==> config.mk <==
export PLATFORM = asap7
export DESIGN_NAME = spi_mem_ctrl
export DESIGN_NICKNAME = d
export VERILOG_FILES = /design/src/rtl/spi_mem_pkg.sv /design/src/rtl/spi_mem_shifter.sv /design/src/rtl/spi_mem_ctrl.sv
export SDC_FILE = /design/constraint.sdc
export NUM_CORES = 1
export LEC_CHECK = 0
export ABC_AREA = 1
export CORE_MARGIN = 3
export CORE_UTILIZATION = 55
export CORNER = TC
export DETAILED_ROUTE_END_ITERATION = 10
export DONT_BUFFER_PORTS = 1
export GPL_TIMING_DRIVEN = 0
export PLACE_DENSITY = 0.77
export RECOVER_POWER = 100
export SYNTH_ARGS = -nofsm -noshare
export SYNTH_HDL_FRONTEND = slang
export SYNTH_SLANG_ARGS = --single-unit
==> constraint.sdc <==
# times in ps, capacitances in fF
create_clock -name clk_i -period 400 [get_ports clk_i]
set_clock_uncertainty 10 [all_clocks]
set_input_delay 60 -clock clk_i [delete_from_list [all_inputs] [get_ports clk_i]]
set_output_delay 60 -clock clk_i [all_outputs]
set_load 5 [all_outputs]
==> src/rtl/spi_mem_pkg.sv <==
`default_nettype none
// ============================================================================
// Module   : spi_mem_pkg
// Purpose  : Shared opcodes, FSM state encoding and byte-lane helpers for the
//            SPI memory controller.
// Revision : 1.0 - initial release
// ============================================================================
package spi_mem_pkg;

  localparam logic [7:0] OP_READ  = 8'h03;
  localparam logic [7:0] OP_WRITE = 8'h02;
  localparam logic [7:0] OP_WREN  = 8'h06;

  typedef enum logic [2:0] {
    ST_IDLE  = 3'd0,
    ST_READ  = 3'd1,
    ST_WREN  = 3'd2,
    ST_GAP   = 3'd3,
    ST_WRITE = 3'd4,
    ST_ACK   = 3'd5,
    ST_ERR   = 3'd6
  } state_t;

  // A write lane mask is usable only when it is one nonzero contiguous run.
  function automatic logic sel_legal(input logic [3:0] sel);
    case (sel)
      4'b0001, 4'b0010, 4'b0100, 4'b1000,
      4'b0011, 4'b0110, 4'b1100,
      4'b0111, 4'b1110, 4'b1111: return 1'b1;
      default:                   return 1'b0;
    endcase
  endfunction

  // Number of bytes carried by the write frame.
  function automatic logic [2:0] sel_count(input logic [3:0] sel);
    return {2'b00, sel[0]} + {2'b00, sel[1]} + {2'b00, sel[2]} + {2'b00, sel[3]};
  endfunction

  // Index of the lowest enabled lane: the byte offset of the first data byte.
  function automatic logic [1:0] sel_offset(input logic [3:0] sel);
    if (sel[0])      return 2'd0;
    else if (sel[1]) return 2'd1;
    else if (sel[2]) return 2'd2;
    else             return 2'd3;
  endfunction

endpackage
`default_nettype wire

==> src/rtl/spi_mem_shifter.sv <==
`default_nettype none
// ============================================================================
// Module   : spi_mem_shifter
// Purpose  : SPI mode-3 frame engine. Shifts out up to 64 bits MSB first,
//            shifts in MISO on rising edges, generates SCLK from clk with a
//            CLK_DIV half-period divider. busy doubles as chip-select active.
// Revision : 1.0 - initial release
// ============================================================================
module spi_mem_shifter #(
  parameter int CLK_DIV = 2
) (
  input  logic        clk,
  input  logic        rst,
  input  logic        start,
  input  logic [6:0]  nbits,
  input  logic [63:0] frame,
  input  logic        miso,
  output logic        busy,
  output logic        sclk,
  output logic        mosi,
  output logic        done,
  output logic [31:0] rx_word
);

  localparam int DW = (CLK_DIV > 1) ? $clog2(CLK_DIV) : 1;
  localparam logic [DW-1:0] DIV_LAST = DW'(CLK_DIV - 1);

  logic          r_active;
  logic          r_sclk;
  logic          r_mosi;
  logic [DW-1:0] r_div;
  logic [6:0]    r_bits;
  logic [63:0]   r_sh;
  logic [31:0]   r_rx;
  logic          w_tick;

  assign w_tick  = r_active && (r_div == DIV_LAST);
  // done fires in the same cycle as the final rising edge is scheduled, so
  // chip-select and the FSM's completion state change on the same clk edge.
  assign done    = w_tick && !r_sclk && (r_bits == 7'd1);
  // Includes the bit being sampled now; complete while done is high.
  assign rx_word = {r_rx[30:0], miso};
  assign busy    = r_active;
  assign sclk    = r_sclk;
  assign mosi    = r_mosi;

  // Half-period divider, falling-edge shift-out and rising-edge shift-in.
  always_ff @(posedge clk) begin
    if (rst) begin
      r_active <= 1'b0;
      r_sclk   <= 1'b1;
      r_mosi   <= 1'b0;
      r_div    <= '0;
      r_bits   <= '0;
      r_sh     <= '0;
      r_rx     <= '0;
    end else if (start) begin
      r_active <= 1'b1;
      r_sclk   <= 1'b1;
      r_div    <= '0;
      r_bits   <= nbits;
      r_sh     <= frame;
    end else if (r_active) begin
      if (w_tick) begin
        r_div <= '0;
        if (r_sclk) begin
          r_sclk <= 1'b0;
          r_mosi <= r_sh[63];
          r_sh   <= {r_sh[62:0], 1'b0};
        end else begin
          r_sclk <= 1'b1;
          r_rx   <= rx_word;
          r_bits <= r_bits - 7'd1;
          if (r_bits == 7'd1) r_active <= 1'b0;
        end
      end else begin
        r_div <= r_div + DW'(1);
      end
    end
  end

endmodule
`default_nettype wire

==> src/rtl/spi_mem_ctrl.sv <==
`default_nettype none
// ============================================================================
// Module   : spi_mem_ctrl
// Purpose  : Wishbone-classic slave mapping a bus window onto NUM_CS serial
//            SPI memories (READ 0x03 / WRITE 0x02 / WREN 0x06).
//            Optional one-word read cache when SPI_MEM_RDCACHE_EN is defined.
// Revision : 1.0 - initial release
// ============================================================================
module spi_mem_ctrl
  import spi_mem_pkg::*;
#(
  parameter int ADDR_BYTES = 2,
  parameter int NUM_CS     = 1,
  parameter int CLK_DIV    = 2,
  parameter int CS_GAP     = 2
) (
  input  logic              clk_i,
  input  logic              rst_i,
  input  logic              stb_i,
  input  logic              we_i,
  input  logic [3:0]        sel_i,
  input  logic [29:0]       adr_i,
  input  logic [31:0]       dat_i,
  output logic [31:0]       dat_o,
  output logic              ack_o,
  output logic              err_o,
  output logic [NUM_CS-1:0] spiCs_o,
  output logic              spiClk_o,
  output logic              spiMosi_o,
  input  logic              spiMiso_i
);

  localparam int AW  = 8 * ADDR_BYTES;
  localparam int WW  = AW - 2;
  localparam int CSW = (NUM_CS > 1) ? $clog2(NUM_CS) : 1;
  localparam int FW  = 8 + AW + 32;
  localparam int GW  = (CS_GAP > 1) ? $clog2(CS_GAP) : 1;
  localparam logic [6:0]    RD_BITS   = 7'(FW);
  localparam logic [6:0]    WREN_BITS = 7'd8;
  localparam logic [GW-1:0] GAP_LAST  = GW'(CS_GAP - 1);

  state_t          r_state, w_next;
  logic [3:0]      r_sel;
  logic [WW-1:0]   r_word;
  logic [31:0]     r_dat;
  logic [CSW-1:0]  r_dev;
  logic [GW-1:0]   r_gap;
  logic [CSW-1:0]  w_dev;
  logic            w_dev_ok;
  logic            w_capture;
  logic            w_hit;
  logic            w_hit_load;
  logic [31:0]     w_cdata;
  logic            w_start;
  logic [6:0]      w_nbits;
  logic [63:0]     w_frame;
  logic            w_busy;
  logic            w_done;
  logic [31:0]     w_rx;
  logic [31:0]     w_rx_le;
  logic            w_unused;

  // Read frame: opcode, word-aligned byte address, 32 dummy clocks for data.
  function automatic logic [63:0] rd_frame(input logic [WW-1:0] word);
    logic [FW-1:0] f;
    f = {OP_READ, word, 2'b00, 32'h0};
    return 64'(f) << (64 - FW);
  endfunction

  // Write frame: opcode, start byte address, enabled bytes lowest lane first.
  function automatic logic [63:0] wr_frame(input logic [WW-1:0] word,
                                           input logic [3:0] sel,
                                           input logic [31:0] dat);
    logic [FW-1:0] f;
    logic [31:0]   d;
    logic [1:0]    lo;
    lo = sel_offset(sel);
    d  = dat >> {lo, 3'b000};
    f  = {OP_WRITE, word, lo, d[7:0], d[15:8], d[23:16], d[31:24]};
    return 64'(f) << (64 - FW);
  endfunction

  generate
    if (NUM_CS > 1) begin : g_multi_cs
      assign w_dev = adr_i[WW +: CSW];
    end else begin : g_single_cs
      assign w_dev = '0;
    end
  endgenerate

  assign w_dev_ok = (int'(w_dev) < NUM_CS);
  // First received byte sits in rx_word[31:24] and belongs in dat_o[7:0].
  assign w_rx_le  = {w_rx[7:0], w_rx[15:8], w_rx[23:16], w_rx[31:24]};
  assign w_unused = ^adr_i;

  spi_mem_shifter #(
    .CLK_DIV (CLK_DIV)
  ) u_shifter (
    .clk     (clk_i),
    .rst     (rst_i),
    .start   (w_start),
    .nbits   (w_nbits),
    .frame   (w_frame),
    .miso    (spiMiso_i),
    .busy    (w_busy),
    .sclk    (spiClk_o),
    .mosi    (spiMosi_o),
    .done    (w_done),
    .rx_word (w_rx)
  );

  assign spiCs_o = w_busy ? ~(NUM_CS'(1) << r_dev) : '1;

  // State register.
  always_ff @(posedge clk_i) begin
    if (rst_i) r_state <= ST_IDLE;
    else       r_state <= w_next;
  end

  // Next-state, frame launch and bus response decode.
  always_comb begin
    w_next     = r_state;
    w_start    = 1'b0;
    w_nbits    = '0;
    w_frame    = '0;
    w_capture  = 1'b0;
    w_hit_load = 1'b0;
    ack_o      = 1'b0;
    err_o      = 1'b0;
    case (r_state)
      ST_IDLE: begin
        if (stb_i) begin
          w_capture = 1'b1;
          if (!w_dev_ok || (we_i && !sel_legal(sel_i))) begin
            w_next = ST_ERR;
          end else if (we_i) begin
            w_next  = ST_WREN;
            w_start = 1'b1;
            w_nbits = WREN_BITS;
            w_frame = {OP_WREN, 56'h0};
          end else if (w_hit) begin
            w_next     = ST_ACK;
            w_hit_load = 1'b1;
          end else begin
            w_next  = ST_READ;
            w_start = 1'b1;
            w_nbits = RD_BITS;
            w_frame = rd_frame(adr_i[WW-1:0]);
          end
        end
      end
      ST_READ:  if (w_done) w_next = ST_ACK;
      ST_WREN:  if (w_done) w_next = ST_GAP;
      ST_GAP: begin
        if (r_gap == GAP_LAST) begin
          w_next  = ST_WRITE;
          w_start = 1'b1;
          w_nbits = 7'(8 + AW) + 7'({sel_count(r_sel), 3'b000});
          w_frame = wr_frame(r_word, r_sel, r_dat);
        end
      end
      ST_WRITE: if (w_done) w_next = ST_ACK;
      ST_ACK: begin
        ack_o  = 1'b1;
        w_next = ST_IDLE;
      end
      ST_ERR: begin
        err_o  = 1'b1;
        w_next = ST_IDLE;
      end
      default:  w_next = ST_IDLE;
    endcase
  end

  // Request fields are frozen when IDLE accepts the strobe.
  always_ff @(posedge clk_i) begin
    if (rst_i) begin
      r_sel  <= '0;
      r_word <= '0;
      r_dat  <= '0;
      r_dev  <= '0;
    end else if (w_capture) begin
      r_sel  <= sel_i;
      r_word <= adr_i[WW-1:0];
      r_dat  <= dat_i;
      r_dev  <= w_dev;
    end
  end

  // Chip-select high time between WREN and WRITE.
  always_ff @(posedge clk_i) begin
    if (rst_i || (r_state != ST_GAP)) r_gap <= '0;
    else                              r_gap <= r_gap + GW'(1);
  end

  // Read data register, held until the next read completes.
  always_ff @(posedge clk_i) begin
    if (rst_i)                           dat_o <= '0;
    else if (r_state == ST_READ && w_done) dat_o <= w_rx_le;
    else if (w_hit_load)                 dat_o <= w_cdata;
  end

`ifdef SPI_MEM_RDCACHE_EN
  logic           r_cvalid;
  logic [CSW-1:0] r_ccs;
  logic [WW-1:0]  r_cword;
  logic [31:0]    r_cdata;
  logic           r_we;

  assign w_hit   = r_cvalid && (r_ccs == w_dev) && (r_cword == adr_i[WW-1:0]);
  assign w_cdata = r_cdata;

  // Fill on read completion; write-through of enabled lanes on write ack.
  always_ff @(posedge clk_i) begin
    if (rst_i) begin
      r_cvalid <= 1'b0;
      r_ccs    <= '0;
      r_cword  <= '0;
      r_cdata  <= '0;
      r_we     <= 1'b0;
    end else begin
      if (w_capture) r_we <= we_i;
      if (r_state == ST_READ && w_done) begin
        r_cvalid <= 1'b1;
        r_ccs    <= r_dev;
        r_cword  <= r_word;
        r_cdata  <= w_rx_le;
      end else if (r_state == ST_ACK && r_we && r_cvalid &&
                   r_ccs == r_dev && r_cword == r_word) begin
        for (int i = 0; i < 4; i++) begin
          if (r_sel[i]) r_cdata[8*i +: 8] <= r_dat[8*i +: 8];
        end
      end
    end
  end
`else
  assign w_hit   = 1'b0;
  assign w_cdata = '0;
`endif

endmodule
`default_nettype wire
==> results of run 1 <==
[power by group]
group          total (mW)  internal [mW]  switching [mW]
sequential          0.725          0.682          0.0433
combinational       0.731          0.297           0.433
clock               0.490          0.216           0.275
total                1.95           1.19           0.751
[final timing paths]
path	end	depth (start not counted)	slack, ps
setup / recovery	u_shifter.r_sh[39]	8	11
hold / removal	r_word[0]	4	2
setup reg to reg	u_shifter.r_sh[39]	8	11
hold reg to reg	dat_o[16]	1	42
[kinds of logic (layout without fill, tap and decap cells)]
kind of cell	after synthesis	after routing
simple gates	294	294
xor+xnor	6	6
fa+ha+maj	1	1
buf+inv	251	446
compound gates	407	407
flops	184	184
[final cells by class]
type	instances	area [µm²]
well taps	116	3.38
flip-flops and latches	184	53.7
repair buffers	163	11.9
plain buffers	83	6.50
inverters	168	7.42
multi-input cells	708	72.4
clock inverters	15	4.33
clock buffers	17	3.37
fillers	1193	86.5
[registers in the layout (all words and copies together) (netlist names), 3 cells and up]
| name | count |
|---|---|
| u_shifter.r_rx | 31 |
| r_sel | 4 |
| u_shifter.r_bits | 7 |
| r_state | 3 |
| r_dat | 32 |
| r_word | 14 |
| u_shifter.r_sh | 56 |
| dat_o | 32 |
[critical path, cell delays in order, from the launching register on]
cell and delay, ps:
DFFHQNx1 89, NOR2x1 40, AND2x2 46, INVx2 29, NAND3x1 32, BUFx6f 28, BUFx2 46, OAI21x1 24
AOI21x1 16
[layer usage]
layer / track usage / vias to the layer above / wire (µm)
M7: 0 / - / 0
M6: 0 / 0 / 0
M5: 0.0180 / 0 / 89
M4: 0.0312 / 66 / 389
M3: 0.152 / 571 / 1510
M2: 0.172 / 5582 / 1150
M1: - / 4067 / -
[cell usage after synthesis, types with 2 or more instances]
cell type,n
DFFHQNx1,184
XNOR2x2,3
BUFx4,3
INVx2,4
NAND3x1,4
NOR3x1,2
AND2x2,8
OAI21x1,90
OA21x2,107
BUFx3,13
XOR2x2,3
BUFx6f,3
OAI22x1,3
AOI22x1,14
AND3x1,10
OR3x1,70
AOI21x1,137
NOR2x1,41
NAND2x1,155
BUFx2,63
INVx1,163
AO21x1,55
==> results.ini, run 1 <==
[drt]
first_iter_violations = 172
dr.pass1.iters = 3
wl_per_cell_um = 2.16
antenna_left = 0
drc = 0
vias = 10300
drt-total-wl_mm = 3.15
via_per_inst = 7.07

[cells_and_area]
nets = 1397
layout-drive-gt1-share = 0.303
post-route-cell-area_um2 = 163
stdcell_count = 1454
area_delta_synth_final_pct = 16.3
layout_commonest_cell = BUFx2
antennaDiodeCount = 0
final_core_util = 0.653
mostFrequentLayoutCells = BUFx2, DFFHQNx1, INVx1, NAND2x1, AOI21x1

[critical_path]
crit_fanout = 10
crit_arrival_ps = 448
cp.required_ps = 460
r2r_start = u_shifter.busy
crit_path_end_kind = flop
setup.worst_path.start = u_shifter.busy
start_kind = flop
crit_type = flop to flop

[yosys]
synth.ff_latch_count = 184
synthTopCellsByArea = DFFHQNx1, AOI21x1, NAND2x1
synth_cells = 1143
yosysUniqueCellTypes = 30
netlist_area_um2 = 140
avgSynthCellArea_um2 = 0.123
synth_adder_area_share = 0.00146
ys_warn_count = 1
synthArstFlopShare = 0
synthSimpleGateAreaFrac = 0.189
yosysTopAreaCellShare = 0.383
mappedNetlistNets = 1215
synth_compound_area_frac = 0.320
synth_xor_area_frac = 0.00687
synth_ff_type = DFFHQNx1
synth_comb_area_leader = compound AO/OA/AOI/OAI gates
yosysSeqAreaShare = 0.383
yosysTopAreaCell = DFFHQNx1

[placement]
dpl_worst_slack_ps = 34.2
io_buffers = 0
place.gp.congestion = 0.562
placed_area_um2 = 143
detailed_place_hpwl_mm = 2.25
placed_cells = 1259

[cts]
cts_root_buf = BUFx4
worstSkewPairLatency_ps = 90
h-tree-depth = 4
clk_path_buf_depth = 2
cts_tree = built
numCtsBuffers = 17
cts_resized = 0
ctsHoldBuffers = 151
cts_sinks = 184
post-cts-setup-buffer-count = 0
clk_pin_slew_ps = 21

[timing]
setup_viol = 0
tightest_slew_ps = 128
min_period_over_period = 0.972
max_freq_ghz = 2.57
final.setup.tns_ps = 0
slew_violations = 0
hold_slack_ps = 1.93
fin_crit_ps = 389
grt_setup_unrepaired = false
hold_viol = 0
max_slew_margin = 0.601
fin_ws_ps = 11.4

[global_route]
grt-ovfl-total = 0
grt_start_max_net_pins = 23
grt_pass1_wl_mm = 4.87
first_global_vias = 9455
grt_util_all_layers = 0.0768

[status]
status = finished clean

[die]
num_io_pins = 108
dieArea_um2 = 482
rows = 58
dieHeight_um = 22.0
start_util = 0.562
die_w_um = 22.0
core-area_um2 = 249

[power_and_ir_drop]
p_leak_nw = 144
power_density_nw_per_um2 = 11900
report.power.total_mw = 1.95
peakVddDrop_mv = 3.78

[min_path]
hp-class = input pin to flop
worstHoldStart = adr_i[0]

[flow_run]
maxCapViolCount = 0

Power figures use the tool's default switching activity.
==> run 2: changes to the inputs <==
PLACE_DENSITY = 0.75   (was 0.77)
==> results.ini, run 2 (synthesized netlist as in run 1, its figures left out) <==
[status]
status = finished clean

[power_and_ir_drop]
power_density_nw_per_um2 = 11900  ; about the same
switching_power_mw = 0.730  ; -2.8%
cellInternalPower_mw = 1.21  ; +1.3%
sw_frac_of_total = 0.376  ; -0.00974
power_frac_comb = 0.375  ; about the same
peakVddDrop_mv = 4.07  ; +7.7%
pwr-share-seq = 0.374  ; +0.002
p_clk_frac = 0.251  ; about the same
p_leak_nw = 144  ; about the same

[cells_and_area]
area_delta_synth_final_pct = 15.9
layout-drive-gt1-share = 0.303  ; unchanged
reg_top3 = u_shifter.r_sh (56), dat_o (32), r_dat (32)
nets = 1397  ; unchanged
largest_register_ffs = 56  ; unchanged
layout_commonest_cell = BUFx2
mostFrequentLayoutCells = BUFx2, DFFHQNx1, INVx1, NAND2x1, AOI21x1
fillers = 1214  ; +1.8%
antennaDiodeCount = 0  ; unchanged
regMostFlops = u_shifter.r_sh

[drt]
wl_m2_mm = 1.15  ; -0.52%
drt-total-wl_mm = 3.10  ; -1.3%
vias = 10200  ; -0.86%
wl_m3_mm = 1.49  ; -1.4%
first_iter_violations = 182  ; +5.8%
antenna_left = 0  ; unchanged
via_per_inst = 7.01  ; -0.86%
drc = 0  ; unchanged
wl_per_cell_um = 2.13  ; -1.3%
dr.pass1.iters = 4  ; +1
top_layer = M5
dr_wl_m4_um = 391  ; +0.51%

[timing]
min_period_over_period = 0.965  ; -0.00666
fin_crit_ps = 386  ; -2.66 ps
tightest_slew_ps = 134  ; +5.97 ps
fin_ws_ps = 14.0  ; +2.66 ps
final.setup.tns_ps = 0  ; unchanged
setup_viol = 0  ; unchanged
max_freq_ghz = 2.59  ; +0.69%
max_slew_margin = 0.582  ; -0.0187
hold_viol = 0  ; unchanged
grt_setup_unrepaired = false
slew_violations = 0  ; unchanged

[global_route]
grt_util_all_layers = 0.0766  ; -0.000287
grt_start_max_net_pins = 21  ; -8.7%
grt-ovfl-total = 0  ; unchanged
grt_pass1_wl_mm = 4.84  ; -0.47%
first_global_vias = 9309  ; -1.5%

[cts]
worstSkewPairLatency_ps = 91  ; about the same
post-cts-setup-buffer-count = 0  ; unchanged
numCtsBuffers = 17  ; unchanged
cts_tree = built
cts_resized = 0  ; unchanged
h-tree-depth = 4  ; unchanged
cts_sinks = 184  ; unchanged
clk_path_buf_depth = 2  ; unchanged
ctsHoldBuffers = 153  ; +1.3%
clk_pin_slew_ps = 24  ; +3 ps
cts_root_buf = BUFx4

[placement]
io_buffers = 0  ; unchanged
detailed_place_hpwl_mm = 2.25  ; -0.14%
place.gp.congestion = 0.564  ; +0.32%
dpl_worst_slack_ps = 33.1  ; -1.06 ps

[die]
num_io_pins = 108  ; unchanged
start_util = 0.562  ; unchanged
dieArea_um2 = 482  ; unchanged
rows = 58  ; unchanged
die_w_um = 22.0  ; unchanged
dieHeight_um = 22.0  ; unchanged
core-area_um2 = 249  ; unchanged

[critical_path]
path_cells = BUFx2 -> AND4x1 -> BUFx2 -> INVx1 -> OAI21x1 -> BUFx6f -> BUFx2 -> AO21x1 -> AOI21x1 -> BUFx2
cp.required_ps = 472  ; +12 ps
crit_arrival_ps = 458  ; +10 ps
crit_fanout = 10  ; unchanged
start_kind = flop
max_stage_delay_ps = 52  ; -37 ps
cpMostUsedCell = BUFx2
path_delay_family = buffers and inverters
crit_type = flop to flop
path_buf_inv = 6  ; +3
critical-path-slowest-cell = DFFHQNx1
crit_path_end_kind = flop

[min_path]
hp-class = input pin to flop

[flow_run]
maxCapViolCount = 0  ; unchanged

-- run 2: cell count changes in the layout (fill, tap and decap cells not counted) --
cell          delta
INVx3            +2
INVx6            -2
INVx8            +2
CKINVDCx5p33     +1
CKINVDCx11       -3
CKINVDCx14       -1
BUFx24           +1
CKINVDCx8        -1
CKINVDCx9p33     -1
CKINVDCx10       +2
-- run 2: power groups by stage --
stage                     clock [mW]  combinational [mW]  sequential, mW
after floorplan                    0               0.591           0.742
after global placement             0               0.656           0.747
after detailed placement           0               0.659           0.747
after CTS                      0.489               0.721           0.725
after global routing           0.504               0.758           0.729
final                          0.486               0.728           0.725
-- run 2: path summary, 6_finish.rpt --
path	end	slack [ps]	from	cells past startpoint
max reg2reg	u_shifter.r_sh[47]	14	r_state[2]	10
min	r_word[4]	2	adr_i[4]	3
max	u_shifter.r_sh[47]	14	r_state[2]	10
min reg2reg	dat_o[10]	42	dat_o[10]	1
-- run 2: layout make-up --
class,instances,area (µm²),area share
Multi-Input combinational cell,708,72.4,0.446
Sequential cell,184,53.7,0.330
Timing Repair Buffer,163,11.9,0.0732
Inverter,168,7.42,0.0457
Buffer,83,6.50,0.0401
Clock buffer,18,3.81,0.0234
Tap cell,116,3.38,0.0208
Clock inverter,14,3.28,0.0202
-- run 2: through the flow --
stage / total power, mW / std cells / area (µm²) / hold slack [ps] / util
after floorplan: 1.33 / 1143 / 140 / 41.4 / -
after global placement: 1.40 / 1259 / 143 / 42.6 / 0.575
after detailed placement: 1.41 / 1259 / 143 / 43.2 / 0.575
after CTS: 1.93 / 1444 / 162 / 0.0655 / 0.648
after global routing: 1.99 / 1454 / 162 / 0.545 / 0.651
final: 1.94 / 1454 / 162 / 1.70 / 0.651
-- run 2: layer usage --
| layer | GRT usage | up-vias |
|---|---|---|
| M1 | - | 4067 |
| M5 | 0.0158 | 0 |
| M7 | 0 | - |
| M3 | 0.151 | 580 |
| M6 | 0 | 0 |
| M2 | 0.171 | 5493 |
| M4 | 0.0337 | 58 |
-- run 2: tightest hold or removal path: stages --
cell and delay, ps:
BUFx2 15, BUFx2 20, OA21x2 23
==> run 3: changes to the inputs <==
CELL_PAD_IN_SITES_DETAIL_PLACEMENT = 0   (was default)
CELL_PAD_IN_SITES_GLOBAL_PLACEMENT = 1   (was default)
CORE_UTILIZATION = 50   (was 55)
PLACE_DENSITY = 0.84   (was 0.75)
==> results.ini, run 3 (synthesized netlist as in run 1, its figures left out) <==
[cells_and_area]
area_delta_synth_final_pct = 16.0  ; about the same
reg_top3 = u_shifter.r_sh (56), dat_o (32), r_dat (32)
mostFrequentLayoutCells = BUFx2, DFFHQNx1, INVx1, NAND2x1, AOI21x1
multi_input_area_um2 = 72.4  ; unchanged
fillers = 1413  ; +16%
layout-drive-gt1-share = 0.304  ; +0.00104
largest_register_ffs = 56  ; unchanged
antennaDiodeCount = 0  ; unchanged
ff_latch_area_um2 = 53.7  ; unchanged
nets = 1399  ; +0.14%
layout_commonest_cell = BUFx2
regMostFlops = u_shifter.r_sh

[global_route]
grt_pass1_wl_mm = 4.90  ; +1.1%
grt-ovfl-total = 0  ; unchanged
grt_util_all_layers = 0.0736  ; -0.00295
first_global_vias = 9337  ; +0.30%
grt_use_m2 = 0.168  ; -0.00365
grt.busiest_layer = M2
use_m4 = 0.0310  ; -0.00276
grt_start_max_net_pins = 19  ; -9.5%
m3_usage = 0.143  ; -0.00823

[cts]
clk_path_buf_depth = 2  ; unchanged
cts_resized = 0  ; unchanged
h-tree-depth = 4  ; unchanged
post-cts-setup-buffer-count = 0  ; unchanged
cts_root_buf = BUFx4
cts_tree = built
numCtsBuffers = 17  ; unchanged
worstSkewPairLatency_ps = 89  ; -2 ps
clk_pin_slew_ps = 21  ; -3 ps
cts_sinks = 184  ; unchanged

[die]
rows = 61  ; +5.2%
num_io_pins = 108  ; unchanged
start_util = 0.510  ; -0.0518
core-area_um2 = 275  ; +10%
dieArea_um2 = 517  ; +7.2%
dieHeight_um = 22.7  ; +3.6%
die_w_um = 22.7  ; +3.6%

[power_and_ir_drop]
p_leak_nw = 144  ; -0.22%
pwr-share-seq = 0.377  ; +0.003
switching_power_mw = 0.711  ; -2.7%
power_frac_comb = 0.378  ; +0.003
power_density_nw_per_um2 = 11800  ; -0.90%
sw_frac_of_total = 0.369  ; -0.00701
p_clk_frac = 0.245  ; -0.006
cellInternalPower_mw = 1.21  ; +0.28%
peakVddDrop_mv = 4.70  ; +15%

[drt]
wl_per_cell_um = 2.14  ; about the same
first_iter_violations = 187  ; +2.7%
antenna_left = 0  ; unchanged
vias = 10100  ; -1.1%
via_per_inst = 6.90  ; -1.6%
drt-total-wl_mm = 3.12  ; +0.58%
drc = 0  ; unchanged
dr.pass1.iters = 4  ; unchanged

[timing]
min_period_over_period = 0.956  ; -0.00932
fin_ws_ps = 17.8  ; +3.73 ps
slew_violations = 0  ; unchanged
hold_viol = 0  ; unchanged
max_freq_ghz = 2.62  ; +0.98%
fin_crit_ps = 382  ; -3.73 ps
final.setup.tns_ps = 0  ; unchanged
setup_viol = 0  ; unchanged
max_slew_margin = 0.587  ; +0.00498
grt_setup_unrepaired = false
tightest_slew_ps = 132  ; -1.59 ps

[critical_path]
r2r_start = r_state[2]
crit_fanout = 10  ; unchanged
r2r-end = u_shifter.r_rx[29]
cp.required_ps = 461  ; -11 ps
crit_path_end_kind = flop
endpoint = u_shifter.r_rx[29]
crit_arrival_ps = 443  ; -15 ps
start_kind = flop
crit_type = flop to flop
ff2ff_setup_slack_ps = 18  ; +4 ps
reg2regPathDepth = 9  ; -1
setup.worst_path.start = r_state[2]

[status]
status = finished clean

[flow_run]
maxCapViolCount = 0  ; unchanged

[min_path]
hp-class = input pin to flop
hold_depth = 3  ; unchanged

[placement]
io_buffers = 0  ; unchanged
detailed_place_hpwl_mm = 2.28  ; +1.3%
place.gp.congestion = 0.568  ; +0.67%
dpl_worst_slack_ps = 29.6  ; -3.51 ps

-- run 3: cell types whose count changed in the layout (fill, tap and decap cells not counted), moves of 2 or more --
| cell | change |
|---|---|
| BUFx3 | +3 |
| CKINVDCx6p67 | +3 |
| INVx8 | -3 |
| CKINVDCx10 | -2 |
| CKINVDCx9p33 | -2 |
-- run 3: power by group through the flow --
stage          registers [mW]  logic (mW)  clock network, mW
4_1_cts                 0.726       0.724              0.474
5_1_grt                 0.729       0.762              0.491
3_5_place_dp            0.747       0.662                  0
2_1_floorplan           0.742       0.591                  0
3_3_place_gp            0.747       0.659                  0
6_report                0.725       0.727              0.471
-- run 3: how the worst min path moves through the flow --
| stage | from | end |
|---|---|---|
| after floorplan | dat_o[10] | dat_o[10] |
| after global placement | dat_o[14] | dat_o[14] |
| after detailed placement | dat_o[23] | dat_o[23] |
| after CTS | sel_i[2] | r_sel[2] |
| after global routing | adr_i[10] | r_word[10] |
| final | we_i | u_shifter.r_sh[58] |
-- run 3: final cells by class --
cell class              instances  share of cell area
plain buffers                  83              0.0400
clock inverters                13              0.0177
flip-flops and latches        184               0.330
inverters                     168              0.0457
clock buffers                  19              0.0247
repair buffers                165              0.0740
multi-input cells             708               0.446
well taps                     122              0.0219
-- run 3: per-layer routing --
layer / vias up / routed length [µm]
M7: - / 0
M6: 0 / 0
M5: 0 / 85
M4: 51 / 343
M3: 499 / 1480
M2: 5467 / 1220
M1: 4070 / -
-- run 3: stage by stage --
step            util  power (mW)  hold WS [ps]  std cells  area [µm²]
6_report       0.591        1.92          1.97       1462         162
4_1_cts        0.590        1.92         0.157       1455         162
3_5_place_dp   0.523        1.41          43.1       1265         144
2_1_floorplan      -        1.33          41.4       1143         140
3_3_place_gp   0.523        1.41          42.7       1265         144
5_1_grt        0.591        1.98         0.142       1462         162
-- run 3: worst max-delay path: stages, from the launching register on --
cell	delay (ps)
DFFHQNx1	52
BUFx3	28
AND4x1	33
BUFx2	36
INVx1	39
OAI21x1	42
INVx1	26
BUFx2	44
AO21x1	32
AOI21x1	12
-- run 3: what timing repair did --
action                     CTS  global route
hold endpoints to repair    67             7
hold buffers               158             7
setup endpoints to repair    0             0
